<file path="config.mk">
export PLATFORM = ihp-sg13g2
export DESIGN_NAME = alu6
export DESIGN_NICKNAME = d
export VERILOG_FILES = /design/src/rtl/alu6.sv
export SDC_FILE = /design/constraint.sdc
export NUM_CORES = 1
export LEC_CHECK = 0
export BUFFER_PORTS_ARGS = -buffer_cell sg13g2_buf_2
export CORE_MARGIN = 24
export CORE_UTILIZATION = 58
export CTS_CLUSTER_DIAMETER = 30
export DETAILED_ROUTE_END_ITERATION = 10
export GPL_TIMING_DRIVEN = 0
export HOLD_SLACK_MARGIN = 0.02
export PLACE_DENSITY = 0.88
export RECOVER_POWER = 25
export SETUP_SLACK_MARGIN = 0.3
export SYNTH_ARGS = -nofsm -noshare
export SYNTH_HDL_FRONTEND = slang
export SYNTH_SLANG_ARGS = --single-unit
</file>
<file path="constraint.sdc">
create_clock -name clk -period 1.9 [get_ports clk]
set_input_delay 0.285 -clock clk [delete_from_list [all_inputs] [get_ports clk]]
set_output_delay 0.285 -clock clk [all_outputs]
set_load 0.03 [all_outputs]
</file>
<file path="src/rtl/alu6.sv">
`default_nettype none
// +--------------------------------------------------------------------------+
// | alu6 : registered two-operand ALU (add/sub/and/or) with Z/N/C/V flags     |
// | rev 1.0                                                                   |
// +--------------------------------------------------------------------------+
module alu6 #(
  parameter int WIDTH = 6
) (
  input  logic             clk,
  input  logic             rst,
  input  logic [WIDTH-1:0] a,
  input  logic [WIDTH-1:0] b,
  input  logic [1:0]       m,
  input  logic             in_valid,
  output logic [WIDTH-1:0] s,
  output logic             z,
  output logic             n,
  output logic             c,
  output logic             v,
  output logic             out_valid
);

  localparam logic [1:0] OP_ADD = 2'b00;
  localparam logic [1:0] OP_SUB = 2'b01;
  localparam logic [1:0] OP_AND = 2'b10;
  localparam logic [1:0] OP_OR  = 2'b11;
  localparam int         MSB    = WIDTH - 1;

  logic [WIDTH-1:0] s_q, s_d;
  logic             z_q, z_d;
  logic             n_q, n_d;
  logic             c_q, c_d;
  logic             v_q, v_d;
  logic             out_valid_q, out_valid_d;

  logic             is_sub;
  logic [WIDTH-1:0] b_op;
  logic [WIDTH:0]   sum_ext;
  logic [WIDTH-1:0] result;
  logic             carry_flag;
  logic             ovf_flag;

  // Shared adder: subtraction is a + ~b + 1, so the carry-in doubles as the sub select.
  always_comb begin
    is_sub  = (m == OP_SUB);
    b_op    = is_sub ? ~b : b;
    sum_ext = {1'b0, a} + {1'b0, b_op} + {{WIDTH{1'b0}}, is_sub};
  end

  always_comb begin
    result     = '0;
    carry_flag = 1'b0;
    ovf_flag   = 1'b0;
    case (m)
      OP_ADD: begin
        result     = sum_ext[WIDTH-1:0];
        carry_flag = sum_ext[WIDTH];
        ovf_flag   = (a[MSB] == b_op[MSB]) && (result[MSB] != a[MSB]);
      end
      OP_SUB: begin
        result     = sum_ext[WIDTH-1:0];
        // No carry out of a + ~b + 1 means a < b, i.e. a borrow.
        carry_flag = ~sum_ext[WIDTH];
        ovf_flag   = (a[MSB] == b_op[MSB]) && (result[MSB] != a[MSB]);
      end
      OP_AND: result = a & b;
      OP_OR:  result = a | b;
      default: result = '0;
    endcase
  end

  always_comb begin
    s_d         = s_q;
    z_d         = z_q;
    n_d         = n_q;
    c_d         = c_q;
    v_d         = v_q;
    out_valid_d = in_valid;
    if (in_valid) begin
      s_d = result;
      z_d = (result == '0);
      n_d = result[MSB];
      c_d = carry_flag;
      v_d = ovf_flag;
    end
  end

  always_ff @(posedge clk or posedge rst) begin
    if (rst) begin
      s_q         <= '0;
      z_q         <= 1'b0;
      n_q         <= 1'b0;
      c_q         <= 1'b0;
      v_q         <= 1'b0;
      out_valid_q <= 1'b0;
    end else begin
      s_q         <= s_d;
      z_q         <= z_d;
      n_q         <= n_d;
      c_q         <= c_d;
      v_q         <= v_d;
      out_valid_q <= out_valid_d;
    end
  end

  assign s         = s_q;
  assign z         = z_q;
  assign n         = n_q;
  assign c         = c_q;
  assign v         = v_q;
  assign out_valid = out_valid_q;

endmodule
`default_nettype wire

</file>
### Word-level counts from Yosys, hierarchy flattened

Index checks and enable logic that the tools add are counted.

* add/subtract/negate cells: 2
* equal/unequal tests: 5
* multiplexer cells: 4
* bitwise gates (word level): 4
* reduce and logical (&&, ||, !) cells: 4

Operator list (count)
* 6-bit case mux with 3 select lines: 1
* 6-bit by 6-bit adder with 7-bit output: 1
* 7-bit by 1-bit adder with 7-bit output: 1
* 6-bit AND: 1
* 6-bit logical NOT: 1
* 6-bit 2-to-1 mux: 1
* 6-bit inverter: 1
* 6-bit bitwise OR: 1
* 2-bit equality test, second input constant: 2
* 2-bit by 1-bit equality test with 1-bit output, second input constant: 1
* 2-bit logical NOT: 1
* 1-bit case mux with 2 select lines: 1
* 2-bit OR reduction: 1
* 1-bit equality test: 1
* 1-bit logical AND: 1
* 1-bit 2-to-1 mux: 1
* 1-bit != test: 1
* 1-bit inverter: 1

* logic and storage cells: 25
* register bits after elaboration: 11

### Logic depth before layout (Yosys ltp)

Gate-level depths: netlist of the first run.

* depth in word-level cells: 7
* depth in mapped cells: 10
* depth with buffers taken out: 8

### Worst setup path after synthesis of the first run

No wires, ideal clock.

* path kind: in2reg
* start: input port b[0]
* end: register z_q, in the netlist z
* cell stages on the path: 10
* data arrival time: 1.454 ns
* required time: 1.772 ns
* library setup time: 0.128 ns
* slack: 0.318 ns
* buffers on the path: 2
* path through: buf_2 > nand2_1 > o21ai_1 > a21o_1 > and4_1 > buf_2 > mux2_1 > a221oi_1 > nand3_1 > o21ai_1

* cells in the longest elaborated chain, start to end: 6
* elaborated cells between the ends (all ways): 8

Ends and longest elaborated chain
* start: declaration: RTL line 12 `input logic [WIDTH-1:0] b,`
* 6-bit inverter: RTL line 46 `b_op = is_sub ? ~b : b;`
* 6-bit 2-to-1 mux: RTL line 46
* 6-bit by 6-bit adder with 7-bit output: RTL line 47 `sum_ext = {1'b0, a} + {1'b0, b_op} + {{WIDTH{1'b0}}, is_sub};`
* 7-bit by 1-bit adder with 7-bit output: RTL line 47
* 6-bit case mux with 3 select lines *: RTL line 54 `case (m)`
* 6-bit logical NOT *: RTL line 81 `z_d = (result == '0);`
* end signal: assignment: RTL line 98 `z_q <= z_d;`
* end: declaration: RTL line 30 `logic z_q, z_d;`

Mark *: on every way between the ends. The rest lies on a longest branch, timed or not.
A chain may end at the register's enable or synchronous reset.

### Final worst setup path of the first run

* start: input port a[1]
* end: register c_q, in the netlist c

* cells in the longest elaborated chain, start to end: 4

Ends and longest elaborated chain
* start: declaration: RTL line 11 `input logic [WIDTH-1:0] a,`
* 6-bit by 6-bit adder with 7-bit output *: RTL line 47
* 7-bit by 1-bit adder with 7-bit output *: RTL line 47
* 1-bit inverter: RTL line 63 `carry_flag = ~sum_ext[WIDTH];`
* 1-bit case mux with 2 select lines *: RTL line 54
* end signal: assignment: RTL line 93 `c_q <= 1'b0;`
* end signal: assignment: RTL line 100 `c_q <= c_d;`
* end: declaration: RTL line 32 `logic c_q, c_d;`

Marked as above.

==> reports/qor.yml, run 1 <==
outcome:
  status: "completed"
timing:
  post-route-min-period_ns: 1.58
  fin_tns_setup_ns: 0
  max_freq_mhz: 634
  max_slew_margin_pct: 91.7
  finalCritPeriodShare_pct: 83.0
  slew_violations: 0
  finalSetupViolations: 0
  worst_hold_slack_ns: 0.222
  drv_fanout: 0
  finalWorstSetupSlack_ns: 0.323
  skew_ns: 0
  rsz0062_at_grt: "true"
  tightest_slew_ns: 0.208
  hold_viol_final: 0
global_route:
  use_metal4_pct: 0.227
  grt_pass1_wl_um: 8620
  grt.total_usage_pct: 5.76
  busiest_layer: "Metal2"
  first_global_vias: 1535
  grt_start_max_net_pins: 9
  grt-ovfl-total: 0
  grtUsagemetal3_pct: 8.79
  metal2_usage_pct: 14.7
  antenna_found_initial: 0
drt:
  totalWireLength_um: 6080
  vias_per_cell: 6.53
  drc: 0
  dr.pass1.iters: 4
  metal4_length_um: 543
  num_vias: 1736
  drt_iter0_markers: 176
  metal3_length_um: 2580
  drt-metal2-wl_um: 2930
  routedWlPerCell_um: 22.9
  postRouteAntennaNets: 0
setup_path:
  critPathMaxFanout: 6
  required_ns: 1.94
  arrival_ns: 1.61
  worstSetupStartpoint: "a[1]"
  worstSetupEndpointType: "flop"
  cp-start-kind: "input pin"
  r2r_start: "s[3]"
  critPathKind: "in -> reg"
synthesis:
  yosysSeqAreaShare_pct: 19.9
  synth.ff_latch_count: 10
  synth_area_um2: 2460
  synthFlopType: "dfrbpq_1"
  syn_area_per_cell_um2: 11.9
  synthCells: 207
  synth_cell_type_count: 32
  yosys_warnings: 1
  synth_fp_nets: 224
placed_design:
  pre_cts_ws_ns: -0.0171
  hpwl_um: 4300
  io_buffer_count: 18
  dp_cells: 239
  place.gp.congestion: 0.548
  post_dp_cell_area_um2: 2720
floorplanning:
  die_area_um2: 12800
  io_pins: 28
  coreArea_um2: 3920
  die_height_um: 113
  die_width_um: 113
  fp-row-count: 16
  n_tap_cell: 0
  start_util_pct: 62.7
cells_and_area:
  final_area_um2: 3090
  final_net_count: 285
  layoutNonFillerInstCount: 266
  diodes: 0
  area_delta_synth_final_pct: 25.5
  drive_gt1_share_pct: 18.4
  nFillCells: 196
  postLayoutCoreUtil_pct: 78.8
power_and_ir_drop:
  p_leak_nw: 71.3
  power_frac_clock_pct: 9.8
  seqPwrFrac_pct: 46.7
  ir_worst_vdd_mv: 1.03
  total_power_uw: 686
  power.internal_uw: 478
  p_switching_uw: 208
  switching_share_pct: 30.4
  p_per_area_nw_per_um2: 222
  combPwrFrac_pct: 43.5
worst_hold_path:
  hp-class: "in -> reg"
  min_from: "in_valid"
clocking:
  cts_tree: "done"
  cts_hold_buf: 0
  insertion_delay_ns: 0.15
  numCtsBuffers: 3
  cts.sinks: 10
  cts_buffer_depth: 2
  htree_num_levels: 1
  cts_root_buffer: "buf_2"
  cts.clk_slew.worst_paths_ns: 0.05
run:
  cap_violations: 0
==> cells in the mapped netlist (6+ instances only) <==
| library cell | number | share of area (%) |
|---|---|---|
| nor2_1 | 20 | 5.9 |
| o21ai_1 | 19 | 7.0 |
| nand2b_1 | 12 | 4.4 |
| a21o_1 | 7 | 3.6 |
| nor4_1 | 8 | 3.5 |
| nand2_1 | 17 | 5.0 |
| xnor2_1 | 7 | 4.1 |
| buf_1 | 8 | 2.4 |
| a22oi_1 | 6 | 2.6 |
| inv_1 | 9 | 2.0 |
| buf_2 | 7 | 2.6 |
| mux2_1 | 6 | 4.4 |
| dfrbpq_1 | 10 | 20 |
| nor2b_1 | 7 | 2.6 |
| a21oi_1 | 14 | 5.2 |
| a221oi_1 | 7 | 4.1 |
| nand3_1 | 10 | 3.7 |
==> repair_timing <==
action                                 CTS  global route
setup buffers                            3            21
gates resized for setup                  1            23
setup endpoints to repair                6             5
pin swaps                                2            10
endpoints found under the hold margin    0             0
==> worst max-delay path: stages <==
cell and delay (ns):
buf_8 0.06, buf_8 0.07, buf_1 0.08, buf_2 0.10
o21ai_1 0.14, a21o_1 0.15, nand3_1 0.09, buf_4 0.11
a21oi_2 0.12, a21oi_1 0.10, a221oi_1 0.18, mux2_1 0.12
==> path summary, 6_finish.rpt <==
check                                  to  slack [ns]  cells past startpoint
worst min register to register       s[1]        0.30                      2
max in group asynchronous               c        1.24                      3
worst max-delay path                    c        0.32                     12
worst max register to register       s[3]        1.39                      2
worst min-delay path            out_valid        0.22                      1
min in group asynchronous               z        0.38                      2
==> routing by layer <==
metal   vias to the layer above  share of wire, %
Metal1                      851                 -
Metal2                      769                48
Metal3                      112                42
Metal4                        4               8.9
Metal5                        -              0.51
==> sequential cells by signal, summed over array words and instances, names as in the netlist <==
register   flops
s              6
c              1
v              1
z              1
out_valid      1
==> power groups by stage <==
stage	clock network (mW)	registers (mW)	logic, mW
floorplan	0	0.347	0.159
global placement	0	0.323	0.242
detailed placement	0	0.324	0.253
CTS	0.0689	0.321	0.259
global route	0.0769	0.323	0.322
finish	0.0673	0.321	0.298
==> cell families (layout without fill, tap and decap cells) <==
group / count (synthesis) / after routing / share of synthesized area, %
buffers and inverters: 28 / 87 / 10.0
flip-flops: 10 / 10 / 19.9
XOR/XNOR: 9 / 9 / 5.31
AND/OR/NAND/NOR: 99 / 99 / 36.5
multiplexers: 6 / 6 / 4.43
AO/OA/AOI/OAI: 55 / 55 / 23.8
==> cell usage in the layout (no fill, tap or decap), types with 2 or more instances in the layout <==
master,Yosys,routed
a21o_1,7,7
a21oi_1,14,14
a21oi_2,2,2
a221oi_1,7,7
a22oi_1,6,6
and2_1,4,4
and4_1,2,2
buf_1,8,36
buf_16,0,2
buf_2,7,31
buf_4,2,3
buf_8,2,6
dfrbpq_1,10,10
inv_1,9,9
mux2_1,6,6
nand2_1,17,16
nand2b_1,12,12
nand3_1,10,10
nand3b_1,2,2
nor2_1,20,19
nor2b_1,7,7
nor3_1,5,5
nor4_1,8,8
o21ai_1,19,19
or2_1,5,5
or3_1,2,2
xnor2_1,7,7
xor2_1,2,2
==> cell type report <==
type / count / area (um^2) / area share (%)
clock buffers: 3 / 27.2 / 0.882
inverters: 9 / 49.0 / 1.59
plain buffers: 19 / 263 / 8.52
multi-input cells: 169 / 1730 / 56.0
flip-flops and latches: 10 / 490 / 15.9
repair buffers: 56 / 528 / 17.1
(Power assumes the default switching activity.)
==> run 2: changes to the inputs <==
--- a/config.mk
+++ b/config.mk
@@ -7,12 +7,12 @@
 export LEC_CHECK = 0
 export BUFFER_PORTS_ARGS = -buffer_cell sg13g2_buf_2
 export CORE_MARGIN = 24
-export CORE_UTILIZATION = 58
+export CORE_UTILIZATION = 52
 export CTS_CLUSTER_DIAMETER = 30
 export DETAILED_ROUTE_END_ITERATION = 10
 export GPL_TIMING_DRIVEN = 0
 export HOLD_SLACK_MARGIN = 0.02
-export PLACE_DENSITY = 0.88
+export PLACE_DENSITY = 0.83
 export RECOVER_POWER = 25
 export SETUP_SLACK_MARGIN = 0.3
 export SYNTH_ARGS = -nofsm -noshare
==> constraint.sdc (replaced) <==
create_clock -name clk -period 1.4 [get_ports clk]
set_input_delay 0.21 -clock clk [delete_from_list [all_inputs] [get_ports clk]]
set_output_delay 0.21 -clock clk [all_outputs]
set_load 0.03 [all_outputs]
==> run 2 against run 1 <==
  * The flow now finishes with violations (negative setup slack)
  * Core utilization grew 4.8 points
  * Critical path depth grew 6
  * Worst setup slack lost 0.57 ns
  * Non-clock buffer count grew 20
  * Power grew 54%
  * Via count grew 15%
  * Hold slack lost 0.073 ns
  * Clock skew is the same
  * Clock power grew 48%
  * Critical path type unchanged
  * Critical endpoint is now z
  * Largest power group is now combinational cells
  * Highest routed layer unchanged
==> reports/qor.yml, run 2 (synthesized netlist as in run 1, its figures left out) <==
outcome:
  status: "finished, violations left"  # was completed
  violations: "negative setup slack"
power_and_ir_drop:
  total_power_mw: 1.06  # was 686 uW
  p_per_area_nw_per_um2: 287  # was 222 nW/um^2
  ir_worst_vdd_mv: 1.76  # was 1.03 mV
  p_leak_nw: 86.2  # was 71.3 nW
timing:
  tightest_slew_ns: 0.226  # was 0.208 ns
  finalCritPeriodShare_pct: 118
  finalWorstSetupSlack_ns: -0.252  # was 0.323 ns
  rsz0062_at_grt: "true"  # unchanged
  post-route-min-period_ns: 1.65
  skew_ns: 0  # unchanged
  worst_hold_slack_ns: 0.149  # was 0.222 ns
  hold_viol_final: 0  # unchanged
  max_slew_margin_pct: 91.0  # was 91.7%
  drv_fanout: 0  # unchanged
  finalSetupViolations: 4  # was 0
  max_freq_mhz: 605
  slew_violations: 0  # unchanged
worst_hold_path:
  hp-class: "in -> reg"  # unchanged
  hold_depth: 1  # unchanged
  hold_end: "out_valid"  # unchanged
  min_from: "in_valid"  # unchanged
clocking:
  cts_root_buffer: "buf_2"  # unchanged
  insertion_delay_ns: 0.15  # about the same
  cts.clk_slew.worst_paths_ns: 0.05  # about the same
  numCtsBuffers: 3  # unchanged
  cts.sinks: 10  # unchanged
  cts_hold_buf: 0  # unchanged
  cts_buffer_depth: 2  # unchanged
  htree_num_levels: 1  # unchanged
  cts_tree: "done"  # unchanged
drt:
  dr.pass1.iters: 4  # unchanged
  routedWlPerCell_um: 29.2  # was 22.9 um
  vias_per_cell: 6.95  # was 6.53
  drt_iter0_markers: 262  # was 176
  totalWireLength_um: 8350  # was 6080 um
  drc: 0  # unchanged
  num_vias: 1989  # was 1736
  postRouteAntennaNets: 0  # unchanged
setup_path:
  required_ns: 1.42  # was 1.94 ns
  arrival_ns: 1.67  # was 1.61 ns
  r2r-end: "s[3]"  # unchanged
  r2r_start: "s[3]"  # unchanged
  slowest_delay_ns: 0.14  # was 0.18 ns
  worstSetupEndpointType: "flop"  # unchanged
  critPathKind: "in -> reg"  # unchanged
  critPathMaxFanout: 3  # was 6
  cp_slowest_cell: "nand3_1"  # was a221oi_1
  r2r_slack_ns: 0.87  # was 1.39 ns
  cp-start-kind: "input pin"  # unchanged
  crit_chain: "buf_16 -> buf_16 -> nand2_2 -> buf_1 -> buf_1 -> buf_1 -> buf_1 -> buf_2 -> buf_2 -> buf_2 -> buf_2 -> nand2_1 -> o21ai_1 -> nor2_2 -> nand3b_1 -> a221oi_1 -> nand3_1 -> o21ai_1"  # was buf_8 -> buf_8 -> buf_1 -> buf_2 -> o21ai_1 -> a21o_1 -> nand3_1 -> buf_4 -> a21oi_2 -> a21oi_1 -> a221oi_1 -> mux2_1
  reg2reg_depth: 2  # unchanged
cells_and_area:
  final_common_cell: "buf_1"  # unchanged
  final_cell_mix: "38 x buf_1, 35 x buf_2, 19 x o21ai_1"  # was 36 x buf_1, 31 x buf_2, 19 x nor2_1, 19 x o21ai_1, 16 x nand2_1
  area_delta_synth_final_pct: 50.0  # was 25.5%
  drive_gt1_share_pct: 30.4  # was 18.4%
  final_net_count: 305  # was 285
  diodes: 0  # unchanged
  postLayoutCoreUtil_pct: 83.6  # was 78.8%
  largest_reg_flops: 6  # unchanged
run:
  cap_violations: 0  # unchanged
global_route:
  grt_pass1_wl_um: 9850  # was 8620 um
  antenna_found_initial: 0  # unchanged
  grt-ovfl-total: 0  # unchanged
  first_global_vias: 1650  # was 1535
  grt.total_usage_pct: 6.03  # was 5.76%
  grt_start_max_net_pins: 9  # unchanged
floorplanning:
  fp-row-count: 17  # was 16
  die_height_um: 117  # was 113 um
  coreArea_um2: 4410  # was 3920 um^2
  die_width_um: 117  # was 113 um
  n_tap_cell: 0  # unchanged
  io_pins: 28  # unchanged
  start_util_pct: 55.7  # was 62.7%
  die_area_um2: 13600  # was 12800 um^2
placed_design:
  io_buffer_count: 18  # unchanged
  pre_cts_ws_ns: -0.329  # was -0.0171 ns
  place.gp.congestion: 0.500  # was 0.548
  hpwl_um: 4370  # was 4300 um
-- run 2: changes by cell type in the layout (fill, tap and decap cells not counted), moves of 4 or more --
cell / previous run / this run
a21oi_1: 14 / 9
buf_16: 2 / 7
buf_2: 31 / 35
buf_8: 6 / 13
nor4_2: 1 / 6
a21oi_2: 2 / 7
nor4_1: 8 / 3
-- run 2: cell type report --
cell class	instances	area, um^2
timing repair buffer	76	918
multi-input combinational	169	1860
sequential	10	490
buffer	19	345
inverter	9	50.8
clock buffer	3	27.2
fill	149	724
-- run 2: power by group --
group          internal, mW  total, mW  switching (mW)
Sequential            0.422      0.436          0.0138
Combinational         0.255      0.523           0.268
Clock                0.0426     0.0995          0.0569
Total                 0.720       1.06           0.338
-- run 2: through the flow --
| stage | instance area (um^2) | std cells | setup TNS [ns] |
|---|---|---|---|
| final | 3690 | 286 | -0.307 |
| after global placement | 2720 | 225 | -0.518 |
| after detailed placement | 2820 | 239 | -1.46 |
| after floorplan | 2560 | 207 | 0 |
| after CTS | 3200 | 265 | -0.00235 |
| after global routing | 3690 | 286 | -0.732 |
-- run 2: critical path: cells and delay by family --
| family | cells | cell delay [ns] |
|---|---|---|
| buf+inv | 10 | 0.72 |
| simple gates | 5 | 0.44 |
| compound gates | 3 | 0.32 |
-- run 2: worst max path at each step --
stage	start	slack, ns	end
3_3_place_gp	b[3]	-0.18	s[5]
5_1_grt	b[0]	-0.38	z
6_report	b[0]	-0.25	z
3_5_place_dp	m[1]	-0.33	s[5]
2_1_floorplan	m[1]	0.01	s[5]
4_1_cts	b[0]	-0.002	z
-- run 2: what timing repair did --
item | 4_1_cts | 5_1_grt
setup endpoints to repair | 7 | 8
gates resized for setup | 23 | 47
setup buffers | 23 | 21
pin swaps | 13 | 26
-- run 2: layer usage --
layer | wire [um] | up-vias | global-route usage (%)
Metal1 | - | 890 | -
Metal2 | 3570 | 890 | 15.3
Metal3 | 3240 | 205 | 9.43
Metal4 | 1500 | 4 | 0.0338
Metal5 | 25 | - | 0
